File: config.mk
export PLATFORM = asap7
export DESIGN_NAME = cam_access_ctrl
export DESIGN_NICKNAME = d
export VERILOG_FILES = /design/src/rtl/cam_access_ctrl.sv
export SDC_FILE = /design/constraint.sdc
export NUM_CORES = 1
export LEC_CHECK = 0
export BUFFER_PORTS_ARGS = -buffer_cell BUFx2_ASAP7_75t_R
export CAP_MARGIN = 20
export CORE_MARGIN = 1.2
export CORE_UTILIZATION = 35
export CORNER = WC
export CTS_CLUSTER_SIZE = 25
export DETAILED_ROUTE_END_ITERATION = 10
export SYNTH_ARGS = -nofsm -noshare
export SYNTH_HDL_FRONTEND = slang
export SYNTH_SLANG_ARGS = --single-unit
File: constraint.sdc
# times in ps, capacitances in fF
create_clock -name clk -period 1010 [get_ports clk]
set_input_delay 303 -clock clk [delete_from_list [all_inputs] [get_ports clk]]
set_output_delay 303 -clock clk [all_outputs]
set_load 3 [all_outputs]
File: src/rtl/cam_access_ctrl.sv
// rtl/cam_access_ctrl.sv - sequencer/arbiter sharing a ternary CAM between one writer and one looker
// Lookups flow through a token pipeline; writes run IDLE->ISSUE->BUSY->DONE with a per-entry valid mask.
module cam_access_ctrl #(
  parameter int DATA_WIDTH   = 35,
  parameter int ADDR_WIDTH   = 5,
  parameter int LOOKUP_LAT   = 1,
  parameter int STARVE_LIMIT = 8
) (
  input  logic                       clk,
  input  logic                       rst,
  input  logic                       wr_req,
  input  logic                       wr_inval,
  input  logic [ADDR_WIDTH-1:0]      wr_addr,
  input  logic [DATA_WIDTH-1:0]      wr_data,
  input  logic [DATA_WIDTH-1:0]      wr_care,
  output logic                       wr_ack,
  input  logic                       lk_valid,
  input  logic [DATA_WIDTH-1:0]      lk_data,
  output logic                       lk_ready,
  output logic                       res_valid,
  output logic                       res_hit,
  output logic                       res_multi,
  output logic [ADDR_WIDTH-1:0]      res_addr,
  output logic                       cam_start_write,
  output logic [ADDR_WIDTH-1:0]      cam_waddr,
  output logic [DATA_WIDTH-1:0]      cam_wdata,
  output logic [DATA_WIDTH-1:0]      cam_wcare,
  input  logic                       cam_ready,
  output logic [DATA_WIDTH-1:0]      cam_lookup_data,
  input  logic [(1<<ADDR_WIDTH)-1:0] cam_match_lines
);
  localparam int WORDS = 1 << ADDR_WIDTH;
  localparam int CW    = $clog2(STARVE_LIMIT + 1);

  typedef enum logic [1:0] {IDLE, ISSUE, BUSY, DONE} state_t;

  state_t                state_q;
  logic [WORDS-1:0]      valid_q;
  logic [LOOKUP_LAT-1:0] tok_q, tok_d;
  logic [CW-1:0]         starve_q;
  logic                  busy_wait_q, seen_low_q;
  logic                  wr_ack_q, res_valid_q, res_hit_q, res_multi_q, cam_start_write_q;
  logic [ADDR_WIDTH-1:0] res_addr_q, cam_waddr_q;
  logic [DATA_WIDTH-1:0] cam_wdata_q, cam_wcare_q, cam_lookup_data_q;

  logic                  req_live, starved, write_grant, lk_accept, wr_start;
  logic [WORDS-1:0]      masked;
  logic                  hit_d, multi_d;
  logic [ADDR_WIDTH-1:0] addr_d;

  always_comb begin
    // The requester still holds wr_req in the ack cycle; ignore it there so one request is served once.
    req_live    = wr_req & ~wr_ack_q;
    starved     = (starve_q == CW'(STARVE_LIMIT));
    write_grant = (state_q == IDLE) & req_live & (~lk_valid | starved);
    lk_ready    = cam_ready & (state_q == IDLE) & ~write_grant;
    lk_accept   = lk_valid & lk_ready;
    wr_start    = write_grant & cam_ready & (tok_q == '0);
    tok_d       = tok_q << 1;
    tok_d[0]    = lk_accept;
    masked      = cam_match_lines & valid_q;
    hit_d       = |masked;
    multi_d     = |(masked & (masked - WORDS'(1)));
    addr_d      = '0;
    for (int i = WORDS - 1; i >= 0; i--) begin
      if (masked[i]) addr_d = ADDR_WIDTH'(i);
    end
  end

  always_ff @(posedge clk) begin
    if (!rst) begin
      state_q           <= IDLE;
      valid_q           <= '0;
      tok_q             <= '0;
      starve_q          <= '0;
      busy_wait_q       <= 1'b0;
      seen_low_q        <= 1'b0;
      wr_ack_q          <= 1'b0;
      res_valid_q       <= 1'b0;
      res_hit_q         <= 1'b0;
      res_multi_q       <= 1'b0;
      res_addr_q        <= '0;
      cam_start_write_q <= 1'b0;
      cam_waddr_q       <= '0;
      cam_wdata_q       <= '0;
      cam_wcare_q       <= '0;
      cam_lookup_data_q <= '0;
    end else begin
      wr_ack_q          <= 1'b0;
      cam_start_write_q <= 1'b0;
      tok_q             <= tok_d;
      res_valid_q       <= tok_q[LOOKUP_LAT-1];
      if (tok_q[LOOKUP_LAT-1]) begin
        res_hit_q   <= hit_d;
        res_multi_q <= multi_d;
        res_addr_q  <= addr_d;
      end
      if (lk_accept) cam_lookup_data_q <= lk_data;
      if (req_live & lk_accept & ~starved) starve_q <= starve_q + CW'(1);

      case (state_q)
        IDLE: begin
          if (wr_start) begin
            valid_q[wr_addr] <= 1'b0;
            if (wr_inval) begin
              wr_ack_q <= 1'b1;
              starve_q <= '0;
            end else begin
              cam_waddr_q       <= wr_addr;
              cam_wdata_q       <= wr_data;
              cam_wcare_q       <= wr_care;
              cam_start_write_q <= 1'b1;
              state_q           <= ISSUE;
            end
          end
        end
        ISSUE: begin
          busy_wait_q <= 1'b0;
          seen_low_q  <= 1'b0;
          state_q     <= BUSY;
        end
        BUSY: begin
          // A CAM that never drops ready is assumed to have finished after two cycles.
          if (seen_low_q) begin
            if (cam_ready) state_q <= DONE;
          end else if (!cam_ready) begin
            seen_low_q <= 1'b1;
          end else if (busy_wait_q) begin
            state_q <= DONE;
          end else begin
            busy_wait_q <= 1'b1;
          end
        end
        DONE: begin
          valid_q[cam_waddr_q] <= 1'b1;
          wr_ack_q             <= 1'b1;
          starve_q             <= '0;
          state_q              <= IDLE;
        end
        default: state_q <= IDLE;
      endcase
    end
  end

  assign wr_ack          = wr_ack_q;
  assign res_valid       = res_valid_q;
  assign res_hit         = res_hit_q;
  assign res_multi       = res_multi_q;
  assign res_addr        = res_addr_q;
  assign cam_start_write = cam_start_write_q;
  assign cam_waddr       = cam_waddr_q;
  assign cam_wdata       = cam_wdata_q;
  assign cam_wcare       = cam_wcare_q;
  assign cam_lookup_data = cam_lookup_data_q;
endmodule

Yosys cells after proc, flatten, opt, wreduce, memory -nomap -nowiden
Cells that the tools add are included.
{"block": "word_totals", "out_inout_bits": 121, "reg_bits": 161, "word_cells": 124}
{"block": "classes", "magnitude_cmp": 4, "n_addsub": 2, "n_bitwise": 22, "reduce_logical": 12, "mux": 59, "eq_ne": 9}
{"op": "$mux W5", "count": 32}
{"op": "$and A32 B32 Y32", "count": 3}
{"op": "$pmux W32 S2", "count": 1}
{"op": "$reduce_or A32 Y1", "count": 2}
{"op": "$mux W32", "count": 1}
{"op": "$not A32 Y32", "count": 1}
{"op": "$or A32 B32 Y32", "count": 1}
{"op": "$sub A32 B1 Y32 const B", "count": 1}
{"op": "$lt A5 B6 Y1 const B", "count": 2}
{"op": "$mux W2", "count": 6}
{"op": "$mux W4", "count": 3}
{"op": "$and A1 B1 Y1", "count": 10}
{"op": "$demux W1 S5", "count": 2}
{"op": "$ge A5 B1 Y1 const B", "count": 2}
{"op": "$mux W1", "count": 9}
{"op": "$reduce_and A3 Y1", "count": 3}
{"op": "$ne A2 B2 Y1 const B", "count": 4}
{"op": "$pmux W2 S4", "count": 1}
{"op": "$pmux W4 S2", "count": 1}
{"op": "$not A1 Y1", "count": 6}
{"op": "$pmux W1 S2", "count": 3}
{"op": "$add A4 B1 Y4 const B", "count": 1}
{"op": "$eq A2 B2 Y1 const B", "count": 2}
{"op": "$eq A4 B4 Y1 const B", "count": 1}
{"op": "other kinds (8)", "count": 10}

Longest topological paths before layout
Gate-level depths: netlist of run 1.
{"block": "logic_depth", "word_depth": 33, "depth_mapped": 10, "mapped_depth_nobuf": 9}

Worst setup path before layout of run 1
No wires, ideal clock.
{"block": "synth_timing", "path_type": "input port to output port", "startpoint": "in lk_valid", "endpoint": "out lk_ready", "arrival_time_ps": 398.0, "path_stages": 3, "slack_ps": 309.0, "required_time_ps": 707.0, "n_path_buf": 0, "cell_sequence": "INVx1 > OA211x2 > NOR2x1"}
{"block": "synth_between", "elab_chain_cells": 5}
{"item": "from (decl)", "line": "17", "source": "input logic lk_valid,"}
{"item": "$not A1 Y1", "line": "55", "source": "write_grant = (state_q == IDLE) & req_live & (~lk_valid | starved);"}
{"item": "$or A1 B1 Y1", "line": "55"}
{"item": "$and A1 B1 Y1", "line": "55"}
{"item": "$not A1 Y1", "line": "56", "source": "lk_ready = cam_ready & (state_q == IDLE) & ~write_grant;"}
{"item": "$and A1 B1 Y1", "line": "56"}
{"item": "to (decl)", "line": "19", "source": "output logic lk_ready,"}
Every way passes these cells.

Worst setup path in the final report of run 1
{"block": "layout_timing", "startpoint": "in cam_ready", "endpoint": "out lk_ready"}
{"block": "layout_between", "elab_chain_cells": 2}
{"item": "from (decl)", "line": "28", "source": "input logic cam_ready,"}
{"item": "$and A1 B1 Y1 (2 in a row)", "line": "56"}
Every way passes these cells.

==> summary.txt, run 1 <==
required time reported for the critical path endpoint: 707 ps
sum of net half-perimeters after detailed placement: 2230 µm
max-slew violation total from the final report: 0
power density of the placed cells: 2520 nW/µm²
number of failing hold endpoints at the final stage: 0
fraction of final layout cells sized beyond drive strength 1: 41.6%
first-pass GRT wire length: 4490 µm
cell count after synthesis: 1027
routability cong.: 0.560
M4 layer wire length in the routed design: 464 µm
final number of setup-violating endpoints: 0
via count of the first global-routing pass: 8456
number of antenna cells inserted: 0
FF+latch count, synth: 161
max capacitance violation total: 0
Pint: 262 µW
Relative slew margins: 29.5%
commonest cells in the synthesized netlist: INVx1 (173), BUFx2 (165), DFFHQNx1 (161)
final net count: 1300
number of H-tree levels: 4
area of the placeable core: 333 µm²
timing-limited maximum frequency: 1310 MHz
fraction of registers with async set or reset after synthesis: 0%
class of the most critical hold timing path: flop to flop
Leak: 1900 nW
vias per std cell: 6.97
sum of internal, switching and leakage power: 345 µW
Reg power frac: 46.0%
DRC violation total after the first TritonRoute iteration: 191
xor/xnor cell area share of the yosys netlist: 0.280%
Multi-input gate area: 52.6 µm²
Port Buf Inserts: 268
count of standard-cell rows: 67
Total Negative Setup Slacks: 0 ps
wire length the detailed router placed on M2: 1190 µm
overall routed net length: 2990 µm
maximum number of buffers from clock root to sink: 2
fraction of the mapped netlist area in adder cells: 0%
remaining design rule violation count: 0
worst clock skew on the final layout: 8.65 ps
M3 Wirelength: 1210 µm
Post-Synthesis Mean Instance Area: 0.117 µm²
Starting Density: 36.0%
Compound-Gate Fraction of Synth Area: 28.5%
yosys warns: 1
most instantiated library cell after synthesis: INVx1
largest family of logic cells by synthesized area: compound AO/OA/AOI/OAI gates
register cell area after layout: 46.9 µm²
Top FF cell, synth: DFFHQNx1
remaining antenna violation count: 0
total I/O pin count: 269
Max FO, Critical Path: 5
worst setup path category: primary input to output port
# fillers: 1733
nets in the synthesized netlist: 1175
clock-pin slew on the worst setup and hold paths: 26 ps
CTS tree: built
total CTS buffers: 17
share of the clock period used by the worst path after layout: 75.4%
count of instances resized after the clock tree is built: 0
synth unique cells: 36
P_sw: 81.4 µW
biggest area consumer among synthesized cells: DFFHQNx1
x dimension of the die: 20.9 µm
part of the total power dissipated in the clock network: 41.4%
Post-CTS Hold Buffers: 0
residual overflow from global routing: 0
total routing usage reported by global routing: 8.18%
status: finished, final reports clean
data arrival time at the worst-slack endpoint: 458 ps
height of the die: 20.9 µm
combinational cell fraction of total power: 12.5%
via count: 9036
main area contributors after synthesis: DFFHQNx1 (39%), OA211x2 (11%), BUFx2 (10%)
TritonRoute pass-1 iters: 4
kind of launch point of the worst setup path: primary input
routed len/inst: 2.31 µm
clk sinks: 161
post-synthesis simple-gate area fraction: 15.1%
register area share after synthesis: 39.2%
min cycle time layout: 761 ps
largest voltage drop on the vdd net: 1.08 mV
overall die area: 437 µm²
pin count of the biggest net entering global routing: 80
unrepaired setup endpoints after global routing: no
switching power share of the total: 23.6%
Layout Area Growth over Synthesis: 14.5%
Worst setup EP type: output port
post-synth top area share: 39.2%
setup fix buffers added after clock tree synthesis: 0
worst slew pin tran: 226 ps
netlist area before placement: 120 µm²
Root Driver: BUFx4
Clock Latency Late Sink: 127 ps
critical path, stage by stage:
cell    delay [ps]
BUFx2           29
INVx1           14
OR3x1           54
NOR2x1          18
BUFx2           39
placed cells by master, fill, tap and decap left out, types with 2 or more instances in the layout:
cell and count:
AND2x2 20, AND3x1 31, AND3x2 4, AND4x1 19
AND5x1 2, AO21x1 125, AO221x1 3, AO22x1 8
AO32x1 9, AOI211x1 2, AOI21x1 24, AOI221x1 2
AOI22x1 2, BUFx10 19, BUFx2 272, BUFx24 2
BUFx4f 2, BUFx5 3, DFFHQNx1 161, INVx1 171
INVx2 3, INVx3 2, INVx5 3, NAND2x1 73
NOR2x1 23, NOR3x1 2, OA211x2 114, OA21x2 25
OAI21x1 3, OR2x2 6, OR3x1 10, OR4x1 7
final cells by class:
type / instances / area share, %
Multi-Input combinational cell: 522 / 38.4
Sequential cell: 161 / 34.2
Timing Repair Buffer: 275 / 14.8
Inverter: 175 / 5.64
Clock buffer: 26 / 3.82
Tap cell: 134 / 2.85
Clock inverter: 4 / 0.277
power by group through the flow:
stage | Clock (mW) | Sequential, mW | Combinational [mW]
2_1_floorplan | 0 | 0.163 | 0.0325
3_3_place_gp | 0 | 0.164 | 0.0432
3_5_place_dp | 0 | 0.164 | 0.0433
4_1_cts | 0.145 | 0.159 | 0.0435
5_1_grt | 0.150 | 0.159 | 0.0455
6_report | 0.143 | 0.159 | 0.0432
flip-flops by register name, summed over array words and instances, names as in the netlist, 2 cells and up:
| signal | cells |
|---|---|
| cam_wcare | 35 |
| valid_q | 32 |
| cam_waddr | 5 |
| starve_q | 4 |
| cam_wdata | 35 |
| state_q | 2 |
| cam_lookup_data | 35 |
| res_addr | 5 |
metal layers:
metal  up-vias  GRT usage (%)
M7           -              0
M6           0              0
M5           2           2.77
M4         124           5.95
M3         611           13.5
M2        4711           18.4
M1        3588              -
logic make-up after synthesis:
kind of cell,Yosys count
AO/OA/AOI/OAI,321
XOR/XNOR,2
buffers and inverters,344
flip-flops,161
AND/OR/NAND/NOR,199
metrics by stage:
stage / util, % / area [µm²] / worst slack, ps / hold WS (ps) / std cells
2_1_floorplan: - / 120 / 309 / 84.3 / 1027
3_3_place_gp: 39.5 / 131 / 220 / 87.8 / 1267
3_5_place_dp: 39.5 / 131 / 220 / 87.2 / 1267
4_1_cts: 41.2 / 137 / 245 / 89.3 / 1297
5_1_grt: 41.2 / 137 / 239 / 96.4 / 1297
6_report: 41.2 / 137 / 249 / 87.8 / 1297
worst paths after layout:
check / from / end / slack (ps) / cells past startpoint
worst max-delay path: cam_ready / lk_ready / 249 / 5
worst min register to register: res_multi / res_multi / 88 / 1
worst max register to register: starve_q[1] / starve_q[3] / 432 / 6
worst min-delay path: res_multi / res_multi / 88 / 1
No activity file was read; power rests on OpenSTA's default activity.
==> run 2: changes to the inputs <==
Clock period 1010 ps to 790 ps, I/O delays scaled along.
==> summary.txt, run 2 (synthesized netlist as in run 1, its figures left out) <==
vias per std cell: 6.99 (+0.34%)
worst clock skew on the final layout: 8.56 ps (-0.0865 ps)
Area after DPL: 132 µm² (+0.17%)
total routing usage reported by global routing: 8.18% (about the same)
required time reported for the critical path endpoint: 553 ps (-154 ps)
min cycle time layout: 656 ps
area of the placeable core: 333 µm² (unchanged)
number of H-tree levels: 4 (unchanged)
Root Driver: BUFx4
Crit Reg-Reg Endpoint: cam_wcare[27]
via count: 9088 (+0.58%)
Layout Area Growth over Synthesis: 15.2%
kind of launch point of the worst setup path: flop
clock-pin slew on the worst setup and hold paths: 25 ps (about the same)
# fillers: 1743 (+0.58%)
remaining antenna violation count: 0 (unchanged)
unrepaired setup endpoints after global routing: no
count of instances resized after the clock tree is built: 0 (unchanged)
x dimension of the die: 20.9 µm (unchanged)
logic depth of the worst register-to-register path: 8 (+2)
first-pass GRT wire length: 4510 µm (+0.42%)
status: finished, final reports clean
worst slew pin tran: 239 ps (+13.7 ps)
worst setup path category: flop to output port
share of the clock period used by the worst path after layout: 83.1%
residual overflow from global routing: 0 (unchanged)
Clock Latency Late Sink: 127 ps (about the same)
non-filler cells in the finished layout: 1300 (+0.23%)
slowest stage cell, crit path: DFFHQNx1
routability cong.: 0.542 (-3.2%)
overall die area: 437 µm² (unchanged)
total CTS buffers: 17 (unchanged)
DRC violation total after the first TritonRoute iteration: 214 (+12%)
power density of the placed cells: 3320 nW/µm² (+32%)
maximum single-stage delay on the critical path: 132 ps (+78 ps)
Top delay family on crit path: flip-flops
hold path startpoint: res_multi
most common cell after layout, fill and taps aside: BUFx2
routed len/inst: 2.32 µm (+0.37%)
final number of setup-violating endpoints: 0 (unchanged)
setup fix buffers added after clock tree synthesis: 0 (unchanged)
clk sinks: 161 (unchanged)
count of standard-cell rows: 67 (unchanged)
Port Buf Inserts: 268 (unchanged)
TritonRoute pass-1 iters: 4 (unchanged)
total I/O pin count: 269 (unchanged)
Max FO, Critical Path: 11 (+6)
data arrival time at the worst-slack endpoint: 419 ps (-39 ps)
utilization of the core after routing: 41.4% (+0.26 points)
Post-CTS Hold Buffers: 0 (unchanged)
commonest cells after routing, fill and taps aside: BUFx2 (270), INVx1 (171), DFFHQNx1 (161), AO21x1 (125), OA211x2 (114)
worst setup slack after layout: 134 ps (-115 ps)
timing-limited maximum frequency: 1520 MHz
Starting Density: 36.0% (unchanged)
Total Negative Setup Slacks: 0 ps (unchanged)
final net count: 1301 (+0.077%)
Final Instance Area: 138 µm² (+0.63%)
number of failing hold endpoints at the final stage: 0 (unchanged)
Leak: 1920 nW (+1.2%)
overall routed net length: 3010 µm (+0.60%)
start of the worst register-to-register path: starve_q[3]
sum of internal, switching and leakage power: 457 µW (+33%)
Fin Hold WS: 88.0 ps (+0.190 ps)
placed cell count: 1268 (+0.079%)
cell-by-cell listing of the critical path: INVx1 -> OR3x1 -> NOR2x1 -> BUFx2
buffer and inverter count on the worst path: 2 (-1)
max-slew violation total from the final report: 0 (unchanged)
register cell area after layout: 46.9 µm² (unchanged)
Hold Crit Depth: 1 (unchanged)
worst slack at placement: 98.1 ps (-122 ps)
register-to-register setup slack: 230 ps (-201 ps)
pin count of the biggest net entering global routing: 82 (+2.5%)
max capacitance violation total: 0 (unchanged)
worst-case hold path end point: res_multi
maximum number of buffers from clock root to sink: 2 (unchanged)
class of the most critical hold timing path: flop to flop
via count of the first global-routing pass: 8190 (-3.1%)
Multi-input gate area: 52.6 µm² (unchanged)
fraction of final layout cells sized beyond drive strength 1: 41.8% (+0.15 points)
CTS tree: built
largest voltage drop on the vdd net: 1.08 mV (+0.17%)
number of antenna cells inserted: 0 (unchanged)
remaining design rule violation count: 0 (unchanged)
Relative slew margins: 25.2% (-4.3 points)
Worst setup EP type: output port
height of the die: 20.9 µm (unchanged)
sum of net half-perimeters after detailed placement: 2240 µm (+0.56%)
## run 2: changes by cell type in the layout (fill, tap and decap cells not counted), sizes merged
cell  previous run  this run
BUF            301       305
INV            179       178
## run 2: worst max path at each step
stage,end,cells after the start,start,slack [ps]
3_5_place_dp,cam_wcare[21],8,lk_valid,98
2_1_floorplan,starve_q[3],9,lk_valid,194
4_1_cts,lk_ready,4,state_q[1],126
5_1_grt,lk_ready,4,state_q[1],107
6_report,lk_ready,4,state_q[1],134
3_3_place_gp,cam_wcare[23],8,lk_valid,102
## run 2: report_power, final
| group | internal (mW) | total [mW] | leakage [nW] | switching, mW |
|---|---|---|---|---|
| Clock | 0.126 | 0.199 | 128 | 0.0732 |
| Combinational | 0.0260 | 0.0552 | 1380 | 0.0278 |
| Sequential | 0.199 | 0.203 | 417 | 0.00352 |
## run 2: final cells by class
cell class	instances	area share, %
inverters	175	5.60
multi-input cells	522	38.2
repair buffers	276	14.8
clock buffers	29	4.38
well taps	134	2.83
flip-flops and latches	161	34.0
clock inverters	3	0.159
## run 2: layer usage
metal | vias to the layer above | GRT usage (%) | routed length (µm)
M7 | - | 0 | 0
M6 | 0 | 0 | 0
M1 | 3591 | - | -
M5 | 0 | 2.56 | 111
M3 | 606 | 13.4 | 1220
M2 | 4776 | 19.4 | 1260
M4 | 115 | 5.32 | 428
==> run 3: changes to the inputs <==
Clock period 790 ps to 650 ps, I/O delays scaled along.
==> summary.txt, run 3 (synthesized netlist as in run 1, its figures left out) <==
status: finished, final reports clean
worst slack at placement: 34.0 ps (-64.1 ps)
unrepaired setup endpoints after global routing: no
vias per std cell: 7.02 (+0.47%)
x dimension of the die: 20.9 µm (unchanged)
Relative slew margins: 33.2% (+7.9 points)
Pint: 437 µW (+25%)
Post-CTS Hold Buffers: 0 (unchanged)
worst setup path category: flop to output port
min cycle time layout: 619 ps
via count: 9159 (+0.78%)
Layout Area Growth over Synthesis: 15.7%
commonest cells after routing, fill and taps aside: BUFx2 (277), INVx1 (171), DFFHQNx1 (161), AO21x1 (125), OA211x2 (114)
first-pass GRT wire length: 4480 µm (-0.60%)
Area after DPL: 132 µm² (+0.19%)
largest voltage drop on the vdd net: 1.82 mV (+69%)
required time reported for the critical path endpoint: 455 ps (-98 ps)
worst setup slack after layout: 31.4 ps (-102 ps)
final net count: 1305 (+0.31%)
share of the clock period used by the worst path after layout: 95.2%
via count of the first global-routing pass: 8365 (+2.1%)
remaining design rule violation count: 0 (unchanged)
number of antenna cells inserted: 0 (unchanged)
total routing usage reported by global routing: 8.13% (-0.055 points)
count of instances resized after the clock tree is built: 0 (unchanged)
maximum number of buffers from clock root to sink: 2 (unchanged)
Max FO, Critical Path: 11 (unchanged)
pin count of the biggest net entering global routing: 92 (+12%)
max-slew violation total from the final report: 0 (unchanged)
utilization of the core after routing: 41.6% (+0.18 points)
data arrival time at the worst-slack endpoint: 424 ps (+4 ps)
timing-limited maximum frequency: 1620 MHz
count of standard-cell rows: 67 (unchanged)
slowest stage cell, crit path: DFFHQNx1
TritonRoute pass-1 iters: 4 (unchanged)
Final Instance Area: 139 µm² (+0.43%)
class of the most critical hold timing path: flop to flop
overall die area: 437 µm² (unchanged)
cell-by-cell listing of the critical path: INVx1 -> OR3x1 -> NOR2x1 -> BUFx2
power density of the placed cells: 4080 nW/µm² (+23%)
Reg power frac: 43.6% (-0.8 points)
start of the worst register-to-register path: state_q[1]
placed cell count: 1272 (+0.32%)
buffer and inverter count on the worst path: 2 (unchanged)
sum of net half-perimeters after detailed placement: 2210 µm (-1.2%)
total I/O pin count: 269 (unchanged)
clk sinks: 161 (unchanged)
Fin Hold WS: 88.9 ps (+0.880 ps)
routability cong.: 0.549 (+1.2%)
max capacitance violation total: 0 (unchanged)
worst slew pin tran: 214 ps (-25.4 ps)
residual overflow from global routing: 0 (unchanged)
clock-pin slew on the worst setup and hold paths: 26 ps (about the same)
CTS tree: built
most common cell after layout, fill and taps aside: BUFx2
Leak: 1930 nW (+0.51%)
final number of setup-violating endpoints: 0 (unchanged)
part of the total power dissipated in the clock network: 44.6% (+1.0 points)
total CTS buffers: 17 (unchanged)
worst setup path startpoint: state_q[1]
remaining antenna violation count: 0 (unchanged)
DRC violation total after the first TritonRoute iteration: 192 (-10%)
number of H-tree levels: 4 (unchanged)
fraction of final layout cells sized beyond drive strength 1: 42.0% (+0.20 points)
Total Negative Setup Slacks: 0 ps (unchanged)
Port Buf Inserts: 268 (unchanged)
# fillers: 1714 (-1.7%)
routed len/inst: 2.29 µm (-1.3%)
switching power share of the total: 22.4% (-0.49 points)
sum of internal, switching and leakage power: 566 µW (+24%)
height of the die: 20.9 µm (unchanged)
setup fix buffers added after clock tree synthesis: 0 (unchanged)
non-filler cells in the finished layout: 1304 (+0.31%)
worst clock skew on the final layout: 9.03 ps (+0.462 ps)
kind of launch point of the worst setup path: flop
combinational cell fraction of total power: 11.8% (-0.3 points)
Root Driver: BUFx4
area of the placeable core: 333 µm² (unchanged)
maximum single-stage delay on the critical path: 133 ps (+2 ps)
number of failing hold endpoints at the final stage: 0 (unchanged)
hold path startpoint: res_multi
Clock Latency Late Sink: 127 ps (about the same)
Top delay family on crit path: flip-flops
Worst setup EP type: output port
Starting Density: 36.0% (unchanged)
P_sw: 127 µW (+21%)
overall routed net length: 2980 µm (-1.0%)
## run 3: cell types whose count changed in the layout (fill, tap and decap cells not counted)
cell and change:
BUFx10 -1, INVx3 -3, BUFx2 +7, BUFx6f +1
BUFx3 -2, BUFx4f +2, INVx5 +1, BUFx24 +1
BUFx5 -2
## run 3: worst paths after layout
| kind | to | slack [ps] | cells past startpoint |
|---|---|---|---|
| setup / recovery | lk_ready | 31 | 4 |
| hold / removal | res_multi | 89 | 1 |
| setup reg to reg | cam_lookup_data[17] | 137 | 6 |
| hold reg to reg | res_multi | 89 | 1 |
## run 3: worst register-to-register path: stages (launching register included)
cell	delay [ps]
DFFHQNx1	133
INVx1	47
OR3x1	60
OR3x1	52
BUFx5	83
NAND2x1	66
OA211x2	46
## run 3: power groups by stage
stage | combinational, mW | sequential, mW | clock [mW]
global placement | 0.0669 | 0.254 | 0
detailed placement | 0.0670 | 0.254 | 0
finish | 0.0668 | 0.247 | 0.252
global route | 0.0705 | 0.247 | 0.264
CTS | 0.0673 | 0.247 | 0.256
floorplan | 0.0498 | 0.253 | 0
## run 3: final cells by class
type	count	area, µm²	share of cell area, %
multi-input cells	522	52.6	38.0
clock inverters	1	0.102	0.0737
well taps	134	3.91	2.82
inverters	175	7.73	5.58
clock buffers	31	6.50	4.69
repair buffers	280	20.7	15.0
flip-flops and latches	161	46.9	33.9
## run 3: layer usage
metal  vias up  wire (µm)  GRT usage, %
M5           2        110          2.49
M2        4849       1210          18.7
M6           0          0             0
M1        3600          -             -
M3         586       1210          13.6
M4         122        458          5.56
M7           -          0             0
